This run uses the IHP SG13G2 PDK with a modified .lib file. The gates' delay, capacitance and power values were changed, so the results differ from those of the original IHP SG13G2. The other PDK files (.lef, .gds, wire RC) are unchanged.

--- src/rtl/xor_logic_serial.sv ---
// xor_logic_serial: multi-cycle bitwise logic unit (XOR/AND/OR/XNOR).
// The operands are processed SLICE bits per clock, LSB slice first. The result
// and the flags are returned over a valid/ready handshake.
//
// Ports:
//   clk, rst_n          clock; synchronous active-low reset
//   in_valid, in_ready  operand handshake (in_ready high only in IDLE)
//   op                  00 XOR, 01 AND, 10 OR, 11 XNOR
//   in1, in2            WIDTH-bit operands
//   out_valid, out_ready result handshake
//   out                 WIDTH-bit result, held until the next result completes
//   ZF, SF, OF_FLAG     zero, sign, overflow (overflow is always 0)
module xor_logic_serial #(
    parameter int unsigned WIDTH = 64,
    parameter int unsigned SLICE = 16
) (
    input  logic             clk,
    input  logic             rst_n,
    input  logic             in_valid,
    output logic             in_ready,
    input  logic [1:0]       op,
    input  logic [WIDTH-1:0] in1,
    input  logic [WIDTH-1:0] in2,
    output logic             out_valid,
    input  logic             out_ready,
    output logic [WIDTH-1:0] out,
    output logic             ZF,
    output logic             SF,
    output logic             OF_FLAG
);

    localparam int unsigned NSLICE = WIDTH / SLICE;
    localparam int unsigned KW     = (NSLICE > 1) ? $clog2(NSLICE) : 1;

    typedef enum logic [1:0] {
        IDLE = 2'd0,
        RUN  = 2'd1,
        DONE = 2'd2
    } state_t;

    state_t           state;
    state_t           state_next;

    logic [KW-1:0]    k;
    logic [1:0]       op_q;
    logic [WIDTH-1:0] a_q;
    logic [WIDTH-1:0] b_q;
    logic [WIDTH-1:0] acc;
    logic             zero_q;

    logic [SLICE-1:0] a_s_c;
    logic [SLICE-1:0] b_s_c;
    logic [SLICE-1:0] slice_c;
    logic [WIDTH-1:0] acc_c;
    logic             last_c;
    logic             accept_c;
    logic             step_c;
    logic             finish_c;
    logic             take_c;

    // Current slice of both operands, the op applied to it, and the accumulator
    // with that slice merged in (used directly for the final result load).
    always_comb begin
        a_s_c   = SLICE'(a_q >> (32'(k) * SLICE));
        b_s_c   = SLICE'(b_q >> (32'(k) * SLICE));
        slice_c = '0;
        case (op_q)
            2'b00:   slice_c = a_s_c ^ b_s_c;
            2'b01:   slice_c = a_s_c & b_s_c;
            2'b10:   slice_c = a_s_c | b_s_c;
            default: slice_c = ~(a_s_c ^ b_s_c);
        endcase
        acc_c  = acc | (WIDTH'(slice_c) << (32'(k) * SLICE));
        last_c = (k == KW'(NSLICE - 1));
    end

    // State register.
    always_ff @(posedge clk) begin
        if (!rst_n) begin
            state <= IDLE;
        end else begin
            state <= state_next;
        end
    end

    // Next-state and datapath strobes.
    always_comb begin
        state_next = state;
        accept_c   = 1'b0;
        step_c     = 1'b0;
        finish_c   = 1'b0;
        take_c     = 1'b0;
        case (state)
            IDLE: begin
                if (in_valid) begin
                    accept_c   = 1'b1;
                    state_next = RUN;
                end
            end
            RUN: begin
                step_c = 1'b1;
                if (last_c) begin
                    finish_c   = 1'b1;
                    state_next = DONE;
                end
            end
            DONE: begin
                if (out_ready) begin
                    take_c     = 1'b1;
                    state_next = IDLE;
                end
            end
            default: state_next = IDLE;
        endcase
    end

    // Operand capture, slice iteration and result/flag registers.
    always_ff @(posedge clk) begin
        if (!rst_n) begin
            in_ready  <= 1'b1;
            k         <= '0;
            op_q      <= '0;
            a_q       <= '0;
            b_q       <= '0;
            acc       <= '0;
            zero_q    <= 1'b1;
            out_valid <= 1'b0;
            out       <= '0;
            ZF        <= 1'b0;
            SF        <= 1'b0;
            OF_FLAG   <= 1'b0;
        end else begin
            in_ready <= (state_next == IDLE);
            OF_FLAG  <= 1'b0;
            if (accept_c) begin
                op_q   <= op;
                a_q    <= in1;
                b_q    <= in2;
                k      <= '0;
                acc    <= '0;
                zero_q <= 1'b1;
            end
            if (step_c) begin
                acc    <= acc_c;
                zero_q <= zero_q & (slice_c == '0);
                k      <= last_c ? '0 : k + KW'(1);
            end
            // Result and flags update only as a complete word.
            if (finish_c) begin
                out       <= acc_c;
                ZF        <= zero_q & (slice_c == '0);
                SF        <= acc_c[WIDTH-1];
                out_valid <= 1'b1;
            end else if (take_c) begin
                out_valid <= 1'b0;
            end
        end
    end

endmodule

--- config.mk ---
export PLATFORM = ihp-sg13g2
export DESIGN_NAME = xor_logic_serial
export DESIGN_NICKNAME = d
export VERILOG_FILES = /design/src/rtl/xor_logic_serial.sv
export SDC_FILE = /design/constraint.sdc
export NUM_CORES = 1
export LEC_CHECK = 0
export ABC_AREA = 0
export BUFFER_PORTS_ARGS = -buffer_cell sg13g2_buf_2
export CORE_AREA = 20 20 257 319
export DETAILED_ROUTE_END_ITERATION = 8
export DIE_AREA = 0 0 277 339
export LIB_FILES = /design/modified/sg13g2_stdcell_typ_1p20V_25C.lib
export PLACE_DENSITY_LB_ADDON = 0.1
export REMOVE_ABC_BUFFERS = 1
export SYNTH_ARGS = -nofsm -noshare
export SYNTH_HDL_FRONTEND = slang
export SYNTH_SLANG_ARGS = --single-unit
--- constraint.sdc ---
create_clock -name clk -period 1.4 [get_ports clk]
set_input_delay 0.28 -clock clk [delete_from_list [all_inputs] [get_ports clk]]
set_output_delay 0.28 -clock clk [all_outputs]
set_load 0.02 [all_outputs]
--- ihp-sg13g2_excerpts/config.mk ---
# Some lines of ihp-sg13g2/config.mk
# A value set with ?= is a default, which the design's own settings replace.
export DONT_USE_CELLS += \
sg13g2_lgcp_1 \
sg13g2_sighold \
sg13g2_slgcp_1 \
sg13g2_dfrbp_2
export MIN_ROUTING_LAYER    ?= Metal2
export MAX_ROUTING_LAYER    ?= Metal5
--- ihp-sg13g2_excerpts/tech.lef ---
# Some lines of ihp-sg13g2/lef/sg13g2_tech.lef
LAYER Metal1
  TYPE ROUTING ;
  DIRECTION HORIZONTAL ;
  PITCH 0.42 ;
  WIDTH 0.16 ;
END Metal1
LAYER Metal2
  TYPE ROUTING ;
  DIRECTION VERTICAL ;
  PITCH 0.48 ;
  WIDTH 0.20 ;
END Metal2
LAYER Metal3
  TYPE ROUTING ;
  DIRECTION HORIZONTAL ;
  PITCH 0.42 ;
  WIDTH 0.20 ;
END Metal3
LAYER Metal4
  TYPE ROUTING ;
  DIRECTION VERTICAL ;
  PITCH 0.48 ;
  WIDTH 0.20 ;
END Metal4
LAYER Metal5
  TYPE ROUTING ;
  DIRECTION HORIZONTAL ;
  PITCH 0.42 ;
  WIDTH 0.20 ;
END Metal5
# Some lines of ihp-sg13g2/lef/sg13g2_stdcell.lef
SITE CoreSite
  CLASS CORE ;
  SIZE 0.48 BY 3.78 ;
END CoreSite
--- ihp-sg13g2_excerpts/setRC.tcl ---
# Some lines of ihp-sg13g2/setRC.tcl
# kohm/um and pF/um, for estimates until the routed wires are extracted.
set_layer_rc -layer Metal2 -resistance 2.53519E-03 -capacitance 1.69121E-04
set_layer_rc -layer Metal3 -resistance 1.54329E-03 -capacitance 1.82832E-04
set_layer_rc -layer Metal4 -resistance 6.31424E-04 -capacitance 1.66454E-04
set_layer_rc -layer Metal5 -resistance 6.84051E-04 -capacitance 8.57431E-05
set_wire_rc -signal -resistance 2.07259E-03 -capacitance 1.73072E-04
set_wire_rc -clock -resistance 2.48603E-03 -capacitance 1.44812E-04
--- ihp-sg13g2_excerpts/modified/cells.lib ---
/* modified .lib: these are not the original PDK's values */
/* An excerpt, not the whole library; the values are the modified ones that the flow read. Cells:
   for some kinds of gate, the type with the most instances after synthesis of the first run. Some
   cells of the worst setup path after layout of the first run are included. Delay tables are given
   for some arcs of that path, cut to the rows and columns near its slews and loads. Where several
   tables fit an arc's edges, the slowest sets its delay; tables that set no delay on this path are
   left out. Further tables are examples, with their first few index points only. Everything else is
   left out. */
/* /design/modified/sg13g2_stdcell_typ_1p20V_25C.lib (modified) */
library (sg13g2_stdcell_typ_1p20V_25C) {
  delay_model : table_lookup;
  capacitive_load_unit (1,pf);
  leakage_power_unit : "1pW";
  time_unit : "1ns";
  voltage_unit : "1V";
  input_threshold_pct_fall : 50;
  input_threshold_pct_rise : 50;
  nom_voltage : 1.2;
  output_threshold_pct_fall : 50;
  output_threshold_pct_rise : 50;
  slew_lower_threshold_pct_fall : 20;
  slew_lower_threshold_pct_rise : 20;
  slew_upper_threshold_pct_fall : 80;
  slew_upper_threshold_pct_rise : 80;
  power_lut_template (POWER_7x7ds1) {
    variable_1 : input_transition_time;
    variable_2 : total_output_net_capacitance;
  }
  lu_table_template (TIMING_DELAY_7x7ds1) {
    variable_1 : input_net_transition;
    variable_2 : total_output_net_capacitance;
  }
  power_lut_template (passive_POWER_7x1ds1) {
    variable_1 : input_transition_time;
  }
  cell (sg13g2_a21oi_1) {
    area : 9.072;
    cell_leakage_power : 58.3833;
    pin (Y) {
      direction : "output";
      function : "!((A1*A2)+B1)";
      timing () {
        related_pin : "A2";
        timing_sense : negative_unate;
        timing_type : combinational;
        cell_fall (TIMING_DELAY_7x7ds1) {
          index_1 ("0.0186, 0.0966");
          index_2 ("0.001, 0.0234, 0.039");
          values ( \
            "0.04635, 0.146538, 0.214388", \
            "0.0768767, 0.186118, 0.254531" \
          );
        }
      }
    }
    pin (A1) {
      direction : "input";
      capacitance : 0.00313448;
    }
    pin (A2) {
      direction : "input";
      capacitance : 0.00317147;
    }
    pin (B1) {
      direction : "input";
      capacitance : 0.00299342;
    }
  }
  cell (sg13g2_and2_1) {
    area : 9.072;
    cell_leakage_power : 108.712;
    pin (X) {
      direction : "output";
      function : "(A*B)";
      timing () {
        related_pin : "A";
        timing_sense : positive_unate;
        timing_type : combinational;
        cell_rise (TIMING_DELAY_7x7ds1) {
          index_1 ("0.0186, 0.0966, 0.174");
          index_2 ("0.001, 0.0234");
          values ( \
            "0.051712, 0.105364", \
            "0.07682, 0.131231", \
            "0.0932966, 0.148352" \
          );
        }
      }
      internal_power () {
        related_pin : "B";
        rise_power (POWER_7x7ds1) {
          index_1 ("0.0186, 0.0966");
          index_2 ("0.001, 0.0234, 0.039");
          values ( \
            "0.00826413, 0.00868977, 0.00869226", \
            "0.0080034, 0.00838443, 0.00848631" \
          );
        }
      }
    }
    pin (A) {
      direction : "input";
      capacitance : 0.00305107;
    }
    pin (B) {
      direction : "input";
      capacitance : 0.00304334;
    }
  }
  cell (sg13g2_buf_1) {
    area : 7.2576;
    cell_leakage_power : 55.1585;
    pin (X) {
      direction : "output";
      function : "A";
    }
    pin (A) {
      direction : "input";
      capacitance : 0.00244446;
    }
  }
  cell (sg13g2_buf_4) {
    area : 14.5152;
    pin (X) {
      direction : "output";
      function : "A";
      timing () {
        related_pin : "A";
        timing_sense : positive_unate;
        timing_type : combinational;
        cell_rise (TIMING_DELAY_7x7ds1) {
          index_1 ("0.0186, 0.0966");
          index_2 ("0.001, 0.0936");
          values ( \
            "0.0439349, 0.0908126", \
            "0.0697884, 0.117399" \
          );
        }
      }
    }
    pin (A) {
      direction : "input";
      capacitance : 0.00399832;
    }
  }
  cell (sg13g2_dfrbpq_1) {
    area : 48.9888;
    cell_leakage_power : 382.887;
    pin (Q) {
      direction : "output";
      function : "IQ";
    }
    pin (CLK) {
      direction : "input";
      capacitance : 0.0034898;
      internal_power () {
        rise_power (passive_POWER_7x1ds1) {
          index_1 ("0.0186, 0.0966, 0.174");
          values ( \
            "0.0131457, 0.012686, 0.0127174" \
          );
        }
      }
    }
    pin (D) {
      direction : "input";
      capacitance : 0.00178872;
    }
    pin (RESET_B) {
      direction : "input";
      capacitance : 0.00640919;
    }
    ff (IQ,IQN) {
      clear : "RESET_B'";
      clocked_on : "CLK";
      next_state : "D";
    }
  }
  cell (sg13g2_dfrbpq_2) {
    area : 50.8032;
    pin (Q) {
      direction : "output";
      function : "IQ";
      timing () {
        related_pin : "CLK";
        timing_sense : non_unate;
        timing_type : rising_edge;
        cell_rise (TIMING_DELAY_7x7ds1) {
          index_1 ("0.0186, 0.0966, 0.174");
          index_2 ("0.001, 0.0468");
          values ( \
            "0.11891, 0.169864", \
            "0.14557, 0.196517", \
            "0.163808, 0.214744" \
          );
        }
      }
    }
    pin (CLK) {
      direction : "input";
      capacitance : 0.00350162;
    }
    pin (D) {
      direction : "input";
      capacitance : 0.00179333;
    }
    pin (RESET_B) {
      direction : "input";
      capacitance : 0.00646471;
    }
    ff (IQ,IQN) {
      clear : "RESET_B'";
      clocked_on : "CLK";
      next_state : "D";
    }
  }
  cell (sg13g2_inv_1) {
    area : 5.4432;
    cell_leakage_power : 63.0032;
    pin (Y) {
      direction : "output";
      function : "!(A)";
      timing () {
        related_pin : "A";
        timing_sense : negative_unate;
        timing_type : combinational;
        cell_rise (TIMING_DELAY_7x7ds1) {
          index_1 ("0.0186, 0.0966");
          index_2 ("0.001, 0.0234, 0.039");
          values ( \
            "0.0230325, 0.0950845, 0.143513", \
            "0.0446134, 0.142664, 0.193023" \
          );
        }
      }
    }
    pin (A) {
      direction : "input";
      capacitance : 0.00392841;
    }
  }
  cell (sg13g2_mux2_1) {
    area : 18.144;
    cell_leakage_power : 197.071;
    pin (X) {
      direction : "output";
      function : "(!S*A0)+(S*A1)";
      internal_power () {
        related_pin : "S";
        rise_power (POWER_7x7ds1) {
          index_1 ("0.0186, 0.0966");
          index_2 ("0.001, 0.0234, 0.039");
          values ( \
            "0.0121629, 0.0126729, 0.0127097", \
            "0.0120405, 0.0125246, 0.0126029" \
          );
        }
      }
    }
    pin (A0) {
      direction : "input";
      capacitance : 0.00411521;
    }
    pin (A1) {
      direction : "input";
      capacitance : 0.00426922;
    }
    pin (S) {
      direction : "input";
      capacitance : 0.00747446;
    }
  }
  cell (sg13g2_mux4_1) {
    area : 38.1024;
    pin (X) {
      direction : "output";
      function : "(A0*(!S0*!S1))+(A1*(S0*!S1))+(A2*(!S0*S1))+(A3*(S0*S1))";
      timing () {
        related_pin : "S0";
        timing_sense : negative_unate;
        timing_type : combinational;
        when : "(A2 * !A3 * S1)";
        cell_fall (TIMING_DELAY_7x7ds1) {
          index_1 ("0.0186, 0.0966");
          index_2 ("0.001, 0.0234, 0.039");
          values ( \
            "0.202628, 0.28681, 0.328645", \
            "0.243805, 0.32784, 0.369788" \
          );
        }
      }
    }
    pin (A0) {
      direction : "input";
      capacitance : 0.00411795;
    }
    pin (A1) {
      direction : "input";
      capacitance : 0.00408442;
    }
    pin (A2) {
      direction : "input";
      capacitance : 0.00411595;
    }
    pin (A3) {
      direction : "input";
      capacitance : 0.00420736;
    }
    pin (S0) {
      direction : "input";
      capacitance : 0.0122082;
    }
    pin (S1) {
      direction : "input";
      capacitance : 0.00742671;
    }
  }
  cell (sg13g2_nand2_1) {
    area : 7.2576;
    cell_leakage_power : 43.8726;
    pin (Y) {
      direction : "output";
      function : "!(A*B)";
    }
    pin (A) {
      direction : "input";
      capacitance : 0.00328996;
    }
    pin (B) {
      direction : "input";
      capacitance : 0.00339506;
    }
  }
  cell (sg13g2_nand2b_1) {
    area : 9.072;
    pin (Y) {
      direction : "output";
      function : "!(!A_N*B)";
      timing () {
        related_pin : "A_N";
        timing_sense : positive_unate;
        timing_type : combinational;
        cell_fall (TIMING_DELAY_7x7ds1) {
          index_1 ("0.0186, 0.0966");
          index_2 ("0.001, 0.0234");
          values ( \
            "0.0463612, 0.117428", \
            "0.070195, 0.1417" \
          );
        }
      }
    }
    pin (A_N) {
      direction : "input";
      capacitance : 0.00255609;
    }
    pin (B) {
      direction : "input";
      capacitance : 0.00344892;
    }
  }
  cell (sg13g2_nor2_1) {
    area : 7.2576;
    cell_leakage_power : 73.8019;
    pin (Y) {
      direction : "output";
      function : "!(A+B)";
    }
    pin (A) {
      direction : "input";
      capacitance : 0.00398329;
    }
    pin (B) {
      direction : "input";
      capacitance : 0.00382397;
    }
  }
  cell (sg13g2_nor2b_2) {
    area : 12.7008;
    pin (Y) {
      direction : "output";
      function : "!(A+!B_N)";
      timing () {
        related_pin : "B_N";
        timing_sense : positive_unate;
        timing_type : combinational;
        cell_fall (TIMING_DELAY_7x7ds1) {
          index_1 ("0.0186, 0.0966, 0.174, 0.3294");
          index_2 ("0.001, 0.0468");
          values ( \
            "0.0784556, 0.14535", \
            "0.119661, 0.187731", \
            "0.14726, 0.216894", \
            "0.187057, 0.26006" \
          );
        }
      }
    }
    pin (A) {
      direction : "input";
      capacitance : 0.00742986;
    }
    pin (B_N) {
      direction : "input";
      capacitance : 0.00351142;
    }
  }
  cell (sg13g2_o21ai_1) {
    area : 9.072;
    cell_leakage_power : 92.4472;
    pin (Y) {
      direction : "output";
      function : "!((A1+A2)*B1)";
      timing () {
        related_pin : "A1";
        timing_sense : negative_unate;
        timing_type : combinational;
        cell_rise (TIMING_DELAY_7x7ds1) {
          index_1 ("0.0186, 0.0966");
          index_2 ("0.001, 0.0234, 0.039");
          values ( \
            "0.0407733, 0.136412, 0.2019", \
            "0.0581625, 0.15618, 0.22184" \
          );
        }
      }
    }
    pin (A1) {
      direction : "input";
      capacitance : 0.00370871;
    }
    pin (A2) {
      direction : "input";
      capacitance : 0.00367466;
    }
    pin (B1) {
      direction : "input";
      capacitance : 0.00353059;
    }
  }
  cell (sg13g2_or2_1) {
    area : 9.072;
    cell_leakage_power : 68.937;
    pin (X) {
      direction : "output";
      function : "(A+B)";
      timing () {
        related_pin : "A";
        timing_sense : positive_unate;
        timing_type : combinational;
        cell_rise (TIMING_DELAY_7x7ds1) {
          index_1 ("0.0186, 0.0966, 0.174");
          index_2 ("0.001, 0.0234");
          values ( \
            "0.0360747, 0.0782982", \
            "0.0598595, 0.102418", \
            "0.0751981, 0.118313" \
          );
        }
      }
    }
    pin (A) {
      direction : "input";
      capacitance : 0.00278969;
    }
    pin (B) {
      direction : "input";
      capacitance : 0.00259575;
    }
  }
  cell (sg13g2_tiehi) {
    area : 7.2576;
    cell_leakage_power : 35.4203;
    pin (L_HI) {
      direction : "output";
      function : "1";
    }
  }
  cell (sg13g2_xor2_1) {
    area : 14.5152;
    cell_leakage_power : 92.4085;
    pin (X) {
      direction : "output";
      function : "(A^B)";
      timing () {
        related_pin : "A";
        timing_sense : non_unate;
        timing_type : combinational;
        cell_rise (TIMING_DELAY_7x7ds1) {
          index_1 ("0.0186, 0.0966");
          index_2 ("0.001, 0.0234");
          values ( \
            "0.0387593, 0.12584", \
            "0.0576441, 0.147686" \
          );
        }
      }
    }
    pin (A) {
      direction : "input";
      capacitance : 0.008503;
    }
    pin (B) {
      direction : "input";
      capacitance : 0.0076007;
    }
  }
}
Results with the modified .lib:
Cells and area after synthesis of the first run, for the excerpt's cell types
- cells by type (library cell ; number ; total area (um^2)):
    dfrbpq_1 ; 266 ; 13031.0
    and2_1 ; 137 ; 1242.9
    mux2_1 ; 130 ; 2358.7
    a21oi_1 ; 88 ; 798.3
    buf_1 ; 88 ; 638.7
    o21ai_1 ; 84 ; 762.0
    nor2_1 ; 78 ; 566.1
    nand2_1 ; 56 ; 406.4
    mux4_1 ; 44 ; 1676.5
    xor2_1 ; 33 ; 479.0
    nand2b_1 ; 12 ; 108.9
    or2_1 ; 5 ; 45.4
    buf_4 ; 4 ; 58.1
    inv_1 ; 3 ; 16.3
    nor2b_2 ; 2 ; 25.4
    tiehi ; 1 ; 7.3
    types not in the excerpt (23) ; 170 ; 2091.2
    all cells ; 1201 ; 24312.2

Worst setup path after layout of the first run, arc by arc
Loads are pin plus wire capacitance. Wire resistance can move a delay away from a plain table lookup.
- path type: reg-to-reg
- launch clock arrival: 0.1598 ns
- arc by arc (library cell ; timing arc ; edge in and out ; input wire delay (ns) ; input slew (ns) ; fanout ; load capacitance (pF) ; cell delay (ns)):
    dfrbpq_2 ; CLK->Q ; rise->rise ; 0.0000 ; 0.0160 ; 3 ; 0.0359 ; 0.1566
    buf_16 ; A->X ; rise->rise ; 0.0005 ; 0.0592 ; 6 ; 0.0854 ; 0.0560
    buf_4 ; A->X ; rise->rise ; 0.0020 ; 0.0222 ; 3 ; 0.0362 ; 0.0629
    mux4_1 ; S0->X ; rise->fall ; 0.0002 ; 0.0316 ; 5 ; 0.0224 ; 0.2895
    nor2b_2 ; B_N->Y ; fall->fall ; 0.0002 ; 0.1064 ; 2 ; 0.0140 ; 0.1425
    nand2b_1 ; A_N->Y ; fall->fall ; 0.0001 ; 0.0547 ; 1 ; 0.0050 ; 0.0700
    a221oi_1 ; A2->Y ; fall->rise ; 0.0000 ; 0.0328 ; 1 ; 0.0065 ; 0.1835
    buf_2 ; A->X ; rise->rise ; 0.0001 ; 0.1559 ; 5 ; 0.0302 ; 0.0978
    a21oi_1 ; A2->Y ; rise->fall ; 0.0003 ; 0.0458 ; 1 ; 0.0041 ; 0.0714
    a21oi_1 ; A2->Y ; fall->rise ; 0.0000 ; 0.0611 ; 1 ; 0.0025 ; 0.0843
- arrival: 1.3776 ns
- required time: 1.4702 ns
- slack: 0.0926 ns

Results with the modified .lib:
==> metrics.yaml, run 1 <==
setup_path:
  crit_arrival_ns: 1.38
  max_stage_delay_ns: 0.29
  crit_slowest_cell: "mux4_1"
  cp-start-kind: "register"
  crit_required_ns: 1.47
  worst_path_most_repeated_cell: "a21oi_1"
  end_kind: "register"
  worstPathCellList: "buf_16 > buf_4 > mux4_1 > nor2b_2 > nand2b_1 > a221oi_1 > buf_2 > a21oi_1 > a21oi_1"
  path_class: "reg -> reg"
  cp_max_fo: 6
floorplan:
  die_y_um: 339
  ios: 203
  die_x_um: 277
  tap-cell-count: 0
  die-area_um2: 93900
  start_util: 0.348
  rows: 78
  core_um2: 69800
clocking:
  clk_pin_slew_ns: 0.02
  postCtsHoldBufs: 0
  cts-root-buf: "buf_16"
  cts_tree: "built"
  cts_buffers: 43
  htreeDepth: 3
  clk_latency_ns: 0.16
  clock-sinks: 266
  clock_path_buffers: 3
sta:
  tns_ns: 0
  period_minus_slack_ns: 1.31
  tightestPinTransition_ns: 0.242
  drv_fanout: 0
  finalClockSkew_ns: 0.00283
  timing.fmax_ghz: 0.765
  slew_viol_final: 0
  hold_viol_final: 0
  max_slew_margin: 0.904
  finalSetupViolations: 0
  grt_setup_unrepaired: "true"
  period_share: 0.934
yosys:
  synth_warnings: 1
  postSynthAreaPerCell_um2: 20.2
  synth-seq-cells: 266
  yosysSeqAreaShare: 0.536
  synth_compound_area_frac: 0.101
  netlist_area_um2: 24300
  yosys.area_share.simple: 0.124
  synthXorXnorAreaFrac: 0.0293
  netlist_instances: 1201
  muxShareOfSynthArea: 0.166
  yosysUniqueCellTypes: 39
  synth_comb_area_leader: "multiplexers"
finish:
  final_nets: 1922
  antenna_cells: 0
  drive_gt1_frac: 0.176
  design_area_um2: 30900
  areaGrowthSynthToFinish_pct: 27.2
  fin_cells: 1793
outcome:
  outcome: "finished, final reports clean"
drt:
  drt-metal2-wl_um: 27300
  viasPerCell: 5.50
  dr_wl_metal3_um: 23800
  postRouteAntennaNets: 0
  wl_metal4_um: 623
  first_pass_iters: 4
  wirelength_um: 51800
  drt-initial-drc-count: 378
  drc: 0
  wl_per_cell_um: 28.9
  vias: 9858
place:
  postPlaceCellArea_um2: 28600
  port_buffers: 201
  place_hpwl_um: 41700
  dp_cells: 1740
  gp_congestion: 0.527
global_routing:
  track_usage: 0.0714
  grt_pass1_wl_um: 77600
  antenna_found_initial: 0
  grt_max_degree: 9
  overflow: 0
  grt_pass1_vias: 10700
pwr:
  peakVddDrop_mv: 16.4
  leakagePower_nw: 1610
  power.density_nw_per_um2: 784
min_path:
  min_path_type: "reg -> reg"
job:
  cap_viol_max_count: 0
==> worst max-delay path, delay by kind of cell (launching register included) <==
kind            cells  cell delay, ns
flops               1            0.16
simple gates        2            0.21
mux                 1            0.29
compound gates      3            0.33
buf+inv             3            0.22
==> Yosys cell counts, drive strengths merged <==
| cell type | n | area [µm²] |
|---|---|---|
| a21o | 2 | 25.4 |
| a21oi | 91 | 842 |
| a221oi | 5 | 72.6 |
| a22oi | 69 | 749 |
| and2 | 137 | 1240 |
| and4 | 1 | 14.5 |
| buf | 110 | 1030 |
| dfrbpq | 266 | 13000 |
| inv | 4 | 23.6 |
| mux2 | 130 | 2360 |
| mux4 | 44 | 1680 |
| nand2 | 57 | 417 |
| nand2b | 14 | 138 |
| nand3 | 13 | 118 |
| nand3b | 2 | 25.4 |
| nand4 | 5 | 54.4 |
| nor2 | 82 | 610 |
| nor2b | 7 | 70.8 |
| nor3 | 16 | 181 |
| nor4 | 4 | 76.2 |
| o21ai | 84 | 762 |
| or2 | 5 | 45.4 |
| or3 | 2 | 25.4 |
| tiehi | 1 | 7.26 |
| tielo | 1 | 7.26 |
| xnor2 | 16 | 232 |
| xor2 | 33 | 479 |
==> stage by stage <==
| step | util | power, mW | setup slack [ns] | hold slack, ns |
|---|---|---|---|---|
| after detailed placement | 0.410 | 15.0 | 0.0210 | 0.211 |
| final | 0.443 | 24.3 | 0.0926 | 0.211 |
| after CTS | 0.443 | 24.4 | 0.00531 | 0.216 |
| after global routing | 0.443 | 24.8 | -0.0142 | 0.231 |
| after global placement | 0.410 | 15.0 | 0.0334 | 0.211 |
| after floorplan | - | 14.8 | -4.99 | 0.210 |
==> report_power, final <==
| group | internal [mW] | total (mW) | switching (mW) |
|---|---|---|---|
| registers | 12.7 | 12.9 | 0.191 |
| logic | 1.11 | 2.04 | 0.925 |
| clock network | 6.62 | 9.34 | 2.71 |
| total | 20.4 | 24.3 | 3.83 |
==> cells by family after synthesis <==
logic type | count (synthesis)
AO/OA/AOI/OAI | 251
XOR/XNOR | 49
multiplexers | 174
buffers and inverters | 114
flip-flops | 266
AND/OR/NAND/NOR | 345
other | 2
==> state kept, by name, indices dropped and copies added, names as in the netlist, 2 cells and up <==
signal / count
a_q: 64
b_q: 64
state: 2
k: 2
out: 64
acc: 64
op_q: 2
==> metal layers <==
metal / up-vias / GRT usage / part of all wire
Metal1: 5432 / - / -
Metal2: 4347 / 0.170 / 0.53
Metal3: 77 / 0.120 / 0.46
Metal4: 2 / 0 / 0.012
Metal5: - / 0 / 0.000019
==> repair_timing <==
action,4_1_cts,5_1_grt
setup endpoints to repair,0,29
setup buffers,0,3
gates resized for setup,0,8
==> placed cells by master (no fill, tap or decap), types with 5 or more instances in the layout <==
cell type,synthesis,layout
tiehi,1,266
dfrbpq_1,266,264
buf_2,11,223
buf_1,88,147
and2_1,137,137
mux2_1,130,130
a21oi_1,88,88
o21ai_1,84,84
nor2_1,78,78
a22oi_1,69,69
nand2_1,56,56
buf_16,3,51
mux4_1,44,44
xor2_1,33,33
xnor2_1,16,16
nand3_1,13,13
nand2b_1,12,12
nor3_1,11,10
buf_4,4,9
buf_8,4,7
nor3_2,5,6
nand4_1,5,5
a221oi_1,5,5
or2_1,5,5
nor2b_1,5,5
==> path summary, 6_finish.rpt <==
kind | startpoint | depth (start not counted) | slack [ns] | to
worst max-delay path | k[0] | 9 | 0.09 | out[57]
worst min-delay path | ZF | 2 | 0.21 | ZF
worst max register to register | k[0] | 9 | 0.09 | out[57]
worst min register to register | ZF | 2 | 0.21 | ZF
==> layout make-up <==
class	instances	area, µm²
Fill cell	4146	38800
Sequential cell	266	13000
Multi-Input combinational cell	819	10200
Timing Repair Buffer	387	3430
Clock buffer	50	2270
Tie cell	267	1940
Inverter	4	23.6
Power figures use the tool's default switching activity.
==> inputs of run 2 (changes only) <==
CTS_BUF_LIST = sg13g2_buf_8 sg13g2_buf_16   (was default)
GPL_ROUTABILITY_DRIVEN = 0   (was default)
PLACE_DENSITY_LB_ADDON = default   (was 0.1)
Results with the modified .lib:
==> metrics.yaml, run 2 (synthesis results as in run 1) <==
floorplan:
  die_y_um: 339  # unchanged
  tap-cell-count: 0  # unchanged
  rows: 78  # unchanged
  ios: 203  # unchanged
  die_x_um: 277  # unchanged
  core_um2: 69800  # unchanged
  die-area_um2: 93900  # unchanged
  start_util: 0.348  # unchanged
clocking:
  cts_tree: "built"
  htreeDepth: 3  # unchanged
  clk_pin_slew_ns: 0.02  # about the same
  postCtsHoldBufs: 0  # unchanged
  cts-root-buf: "buf_16"
  clock_path_buffers: 3  # unchanged
  cts_buffers: 43  # unchanged
  clk_latency_ns: 0.16  # about the same
  clock-sinks: 266  # unchanged
job:
  cap_viol_max_count: 0  # unchanged
finish:
  regArea_um2: 13000  # about the same
  antenna_cells: 0  # unchanged
  fin_cells: 1802  # +0.50%
  layout_common_cells: "266 x tiehi, 265 x dfrbpq_1, 219 x buf_2"
  final_util: 0.444  # +0.00104
  multi_input_area_um2: 10300  # +0.18%
  drive_gt1_frac: 0.173  # -0.00254
  final_nets: 1931  # +0.47%
  final_common_cell: "tiehi"
  fillCellCount: 4101  # -1.1%
  areaGrowthSynthToFinish_pct: 27.5
sta:
  period_minus_slack_ns: 1.30  # -0.00948 ns
  timing.fmax_ghz: 0.770  # +0.73%
  max_slew_margin: 0.898  # -0.00559
  drv_fanout: 0  # unchanged
  tightestPinTransition_ns: 0.256  # +0.0140 ns
  slew_viol_final: 0  # unchanged
  period_share: 0.927  # -0.00677
  finalClockSkew_ns: 0.00482  # +0.00198 ns
  hold_viol_final: 0  # unchanged
  layout_setup_ws_ns: 0.102  # +0.00948 ns
  finalSetupViolations: 0  # unchanged
global_routing:
  grt_pass1_wl_um: 78300  # +0.94%
  grtUsagemetal4: 0  # unchanged
  grt_max_degree: 9  # unchanged
  use_metal3: 0.109  # -0.0111
  metal2_usage: 0.185  # +0.0151
  track_usage: 0.0717  # +0.000262
  grt-busiest-layer: "Metal2"
  grt_pass1_vias: 10700  # +0.29%
  overflow: 0  # unchanged
  antenna_found_initial: 0  # unchanged
setup_path:
  crit_required_ns: 1.47  # about the same
  cp_max_fo: 7  # +1
  crit_arrival_ns: 1.37  # about the same
  end_kind: "register"
  path_class: "reg -> reg"
  cp-start-kind: "register"
drt:
  drc: 0  # unchanged
  viasPerCell: 5.61  # +2.0%
  wl_metal4_um: 963  # +55%
  wirelength_um: 52000  # +0.44%
  dr_wl_metal3_um: 21900  # -8.0%
  postRouteAntennaNets: 0  # unchanged
  first_pass_iters: 4  # unchanged
  drt-initial-drc-count: 455  # +20%
  wl_per_cell_um: 28.9  # about the same
  drt-metal2-wl_um: 29100  # +6.6%
  vias: 10100  # +2.5%
pwr:
  pwr-share-seq: 0.530  # about the same
  peakVddDrop_mv: 13.3  # -19%
  p_comb_frac: 0.085  # about the same
  p_int_mw: 20.4  # about the same
  power.density_nw_per_um2: 783  # -0.10%
  p_sw_frac: 0.159  # +0.000951
  power_switching_mw: 3.86  # +0.74%
  power.total_mw: 24.3  # +0.13%
  clkPwrFrac: 0.385  # about the same
  leakagePower_nw: 1610  # about the same
place:
  dp_cells: 1742  # +0.11%
  port_buffers: 201  # unchanged
  dp_slack_ns: 0.0249  # +0.00390 ns
  place_hpwl_um: 42000  # +0.86%
outcome:
  outcome: "finished, final reports clean"
min_path:
  min_path_type: "reg -> reg"
==> run 2: area by class of cell <==
cell class / instances / area share
inverters: 4 / 0.000761
repair buffers: 396 / 0.112
clock buffers: 50 / 0.0732
tie cells: 267 / 0.0625
flip-flops and latches: 266 / 0.420
multi-input cells: 819 / 0.331
==> run 2: worst paths after layout <==
| kind | from | end | slack [ns] | depth (start not counted) |
|---|---|---|---|---|
| worst max-delay path | k[0] | ZF | 0.10 | 9 |
| worst max register to register | k[0] | ZF | 0.10 | 9 |
| worst min register to register | acc[17] | out[17] | 0.22 | 2 |
| worst min-delay path | acc[17] | out[17] | 0.22 | 2 |
==> run 2: what timing repair did <==
item	4_1_cts	5_1_grt
gates resized for setup	0	13
endpoints found under the hold margin	0	0
endpoints found under the setup margin	0	30
setup buffers	0	10
==> run 2: metrics by stage <==
step                      cell area [µm²]  setup TNS (ns)  hold slack, ns
final                               31000               0           0.220
after floorplan                     25200        -1247.63           0.210
after CTS                           30800               0           0.213
after detailed placement            28600               0           0.210
after global routing                31000        -0.00346           0.222
after global placement              28600               0           0.199
==> run 2: critical path, stage by stage (launching register included) <==
cell and delay (ns):
dfrbpq_1 0.16, buf_8 0.07, buf_8 0.06, mux4_1 0.26, nand3_1 0.05, nor2b_1 0.12
o21ai_1 0.11, nor4_2 0.18, nand4_1 0.12, o21ai_1 0.07
==> run 2: power groups by stage <==
| stage | logic (mW) | registers (mW) | clock network (mW) |
|---|---|---|---|
| final | 2.06 | 12.9 | 9.35 |
| after floorplan | 1.89 | 12.9 | 0 |
| after global routing | 2.23 | 12.9 | 9.74 |
| after global placement | 2.00 | 12.9 | 0 |
| after CTS | 2.03 | 12.9 | 9.45 |
| after detailed placement | 2.03 | 12.9 | 0 |
==> run 2: metal layers <==
metal   up-vias  share of wire
Metal1     5448              -
Metal2     4514           0.56
Metal3      141           0.42
Metal4        0          0.019
Metal5        -              0
==> inputs of run 3 (changes only) <==
ABC_CLOCK_PERIOD_IN_PS = 1400   (was default)
CORE_AREA = 18 18 255 317   (was 20 20 257 319)
DIE_AREA = 0 0 273 335   (was 0 0 277 339)
SETUP_SLACK_MARGIN = 0.2   (was default)
Results with the modified .lib:
==> metrics.yaml, run 3 (synthesis results as in run 1) <==
clocking:
  cts_buffers: 43  # unchanged
  cts-root-buf: "buf_16"
  postCtsHoldBufs: 0  # unchanged
  htreeDepth: 3  # unchanged
  cts_tree: "built"
  clock-sinks: 266  # unchanged
  clk_pin_slew_ns: 0.02  # about the same
  clock_path_buffers: 3  # unchanged
  clk_latency_ns: 0.16  # about the same
global_routing:
  track_usage: 0.0736  # +0.00194
  grt_pass1_vias: 10900  # +1.4%
  grt_pass1_wl_um: 78200  # about the same
  overflow: 0  # unchanged
  grt_max_degree: 9  # unchanged
  antenna_found_initial: 0  # unchanged
finish:
  areaGrowthSynthToFinish_pct: 32.3
  design_area_um2: 32200  # +3.8%
  final_common_cell: "tiehi"
  antenna_cells: 0  # unchanged
  fillCellCount: 4062  # -0.95%
  drive_gt1_frac: 0.210  # +0.0372
  layout_common_cells: "266 x tiehi, 264 x dfrbpq_1, 239 x buf_2"
  final_nets: 1988  # +3.0%
sta:
  drv_fanout: 0  # unchanged
  finalSetupViolations: 0  # unchanged
  period_share: 0.904  # -0.0232
  period_minus_slack_ns: 1.27  # -0.0325 ns
  timing.fmax_ghz: 0.790  # +2.6%
  hold_slack_ns: 0.222  # +0.00172 ns
  max_slew_margin: 0.904  # +0.00631
  hold_viol_final: 0  # unchanged
  layout_setup_ws_ns: 0.135  # +0.0325 ns
  tightestPinTransition_ns: 0.240  # -0.0158 ns
  slew_viol_final: 0  # unchanged
  finalClockSkew_ns: 0.00617  # +0.00136 ns
  grt_setup_unrepaired: "true"
drt:
  vias: 10200  # +1.1%
  dr_wl_metal3_um: 22000  # +0.42%
  drt-initial-drc-count: 463  # +1.8%
  drt-metal2-wl_um: 28700  # -1.7%
  drc: 0  # unchanged
  wl_per_cell_um: 27.9  # -3.3%
  wl_metal4_um: 1200  # +25%
  wirelength_um: 51900  # -0.28%
  postRouteAntennaNets: 0  # unchanged
  first_pass_iters: 4  # unchanged
  viasPerCell: 5.49  # -2.0%
pwr:
  power.density_nw_per_um2: 765  # -2.4%
  peakVddDrop_mv: 36.9  # +180%
  p_sw_frac: 0.159  # about the same
  p_comb_frac: 0.097  # +0.012
  pwr-share-seq: 0.524  # -0.006
  leakagePower_nw: 1580  # -2.0%
  clkPwrFrac: 0.380  # -0.005
  power_switching_mw: 3.91  # +1.3%
  power.total_mw: 24.6  # +1.3%
  p_int_mw: 20.7  # +1.3%
setup_path:
  crit_arrival_ns: 1.34  # -0.03 ns
  end_kind: "register"
  cp_max_fo: 8  # +1
  worst_path_most_repeated_cell: "buf_8"
  path_class: "reg -> reg"
  cp-start-kind: "register"
  crit_required_ns: 1.48  # about the same
  worstPathCellList: "buf_8 > buf_8 > mux4_1 > buf_4 > and2_1 > nor3_2 > a21oi_2 > nor4_2 > nand4_1 > buf_2 > o21ai_1"
  max_stage_delay_ns: 0.23  # -0.03 ns
  crit_slowest_cell: "mux4_1"
min_path:
  min_path_type: "reg -> reg"
floorplan:
  die_y_um: 335  # -1.2%
  rows: 78  # unchanged
  core_um2: 69800  # unchanged
  start_util: 0.348  # unchanged
  tap-cell-count: 0  # unchanged
  die-area_um2: 91500  # -2.6%
  ios: 203  # unchanged
  die_x_um: 273  # -1.4%
place:
  dp_slack_ns: -0.00563  # -0.0305 ns
  port_buffers: 201  # unchanged
  place_hpwl_um: 40900  # -2.6%
  postPlaceCellArea_um2: 28600  # about the same
outcome:
  outcome: "finished, final reports clean"
job:
  cap_viol_max_count: 0  # unchanged
==> run 3: cell types whose count changed in the layout (fill, tap and decap cells not counted), sizes merged <==
| cell | change |
|---|---|
| buf | +57 |
==> run 3: power by group through the flow <==
stage / clock network, mW / registers (mW) / logic, mW
finish: 9.34 / 12.9 / 2.38
global route: 9.73 / 12.9 / 2.56
CTS: 9.44 / 12.9 / 2.15
detailed placement: 0 / 12.9 / 2.03
global placement: 0 / 12.9 / 2.00
floorplan: 0 / 12.9 / 1.89
==> run 3: metrics by stage <==
| step | std cells | setup TNS [ns] | utilization |
|---|---|---|---|
| after floorplan | 1356 | -1247.63 | - |
| after global placement | 1747 | 0 | 0.410 |
| after detailed placement | 1747 | -0.00563 | 0.410 |
| after CTS | 1827 | 0 | 0.450 |
| after global routing | 1859 | 0 | 0.461 |
| final | 1859 | 0 | 0.461 |
==> run 3: path summary, 6_finish.rpt <==
check,startpoint,end,slack [ns],cells after the start
worst max register to register,k[0],zero_q,0.13,11
worst max-delay path,k[0],zero_q,0.13,11
worst min register to register,acc[46],out[46],0.22,2
worst min-delay path,acc[46],out[46],0.22,2
==> run 3: area by class of cell <==
| cell class | instances | area (µm²) | area share |
|---|---|---|---|
| inverters | 4 | 29.0 | 0.000902 |
| flip-flops and latches | 266 | 13000 | 0.405 |
| tie cells | 267 | 1940 | 0.0602 |
| repair buffers | 453 | 4500 | 0.140 |
| clock buffers | 50 | 2270 | 0.0705 |
| multi-input cells | 819 | 10400 | 0.323 |
==> run 3: timing repair <==
action / 4_1_cts / 5_1_grt
gates cloned: 0 / 0
pin swaps: 21 / 49
gates resized for setup: 41 / 77
setup endpoints to repair: 67 / 76
setup buffers: 30 / 32
==> run 3: critical path: cells and delay by family, from the launching register on <==
kind            cells  cell delay [ns]
buf+inv             4             0.24
simple gates        4             0.45
flops               1             0.15
compound gates      2             0.12
mux                 1             0.23
==> run 3: per-layer routing <==
layer	global-route usage	part of all wire	vias to the layer above
Metal5	0	0.00012	-
Metal4	0.00235	0.023	2
Metal3	0.114	0.42	151
Metal2	0.185	0.55	4497
Metal1	-	-	5564
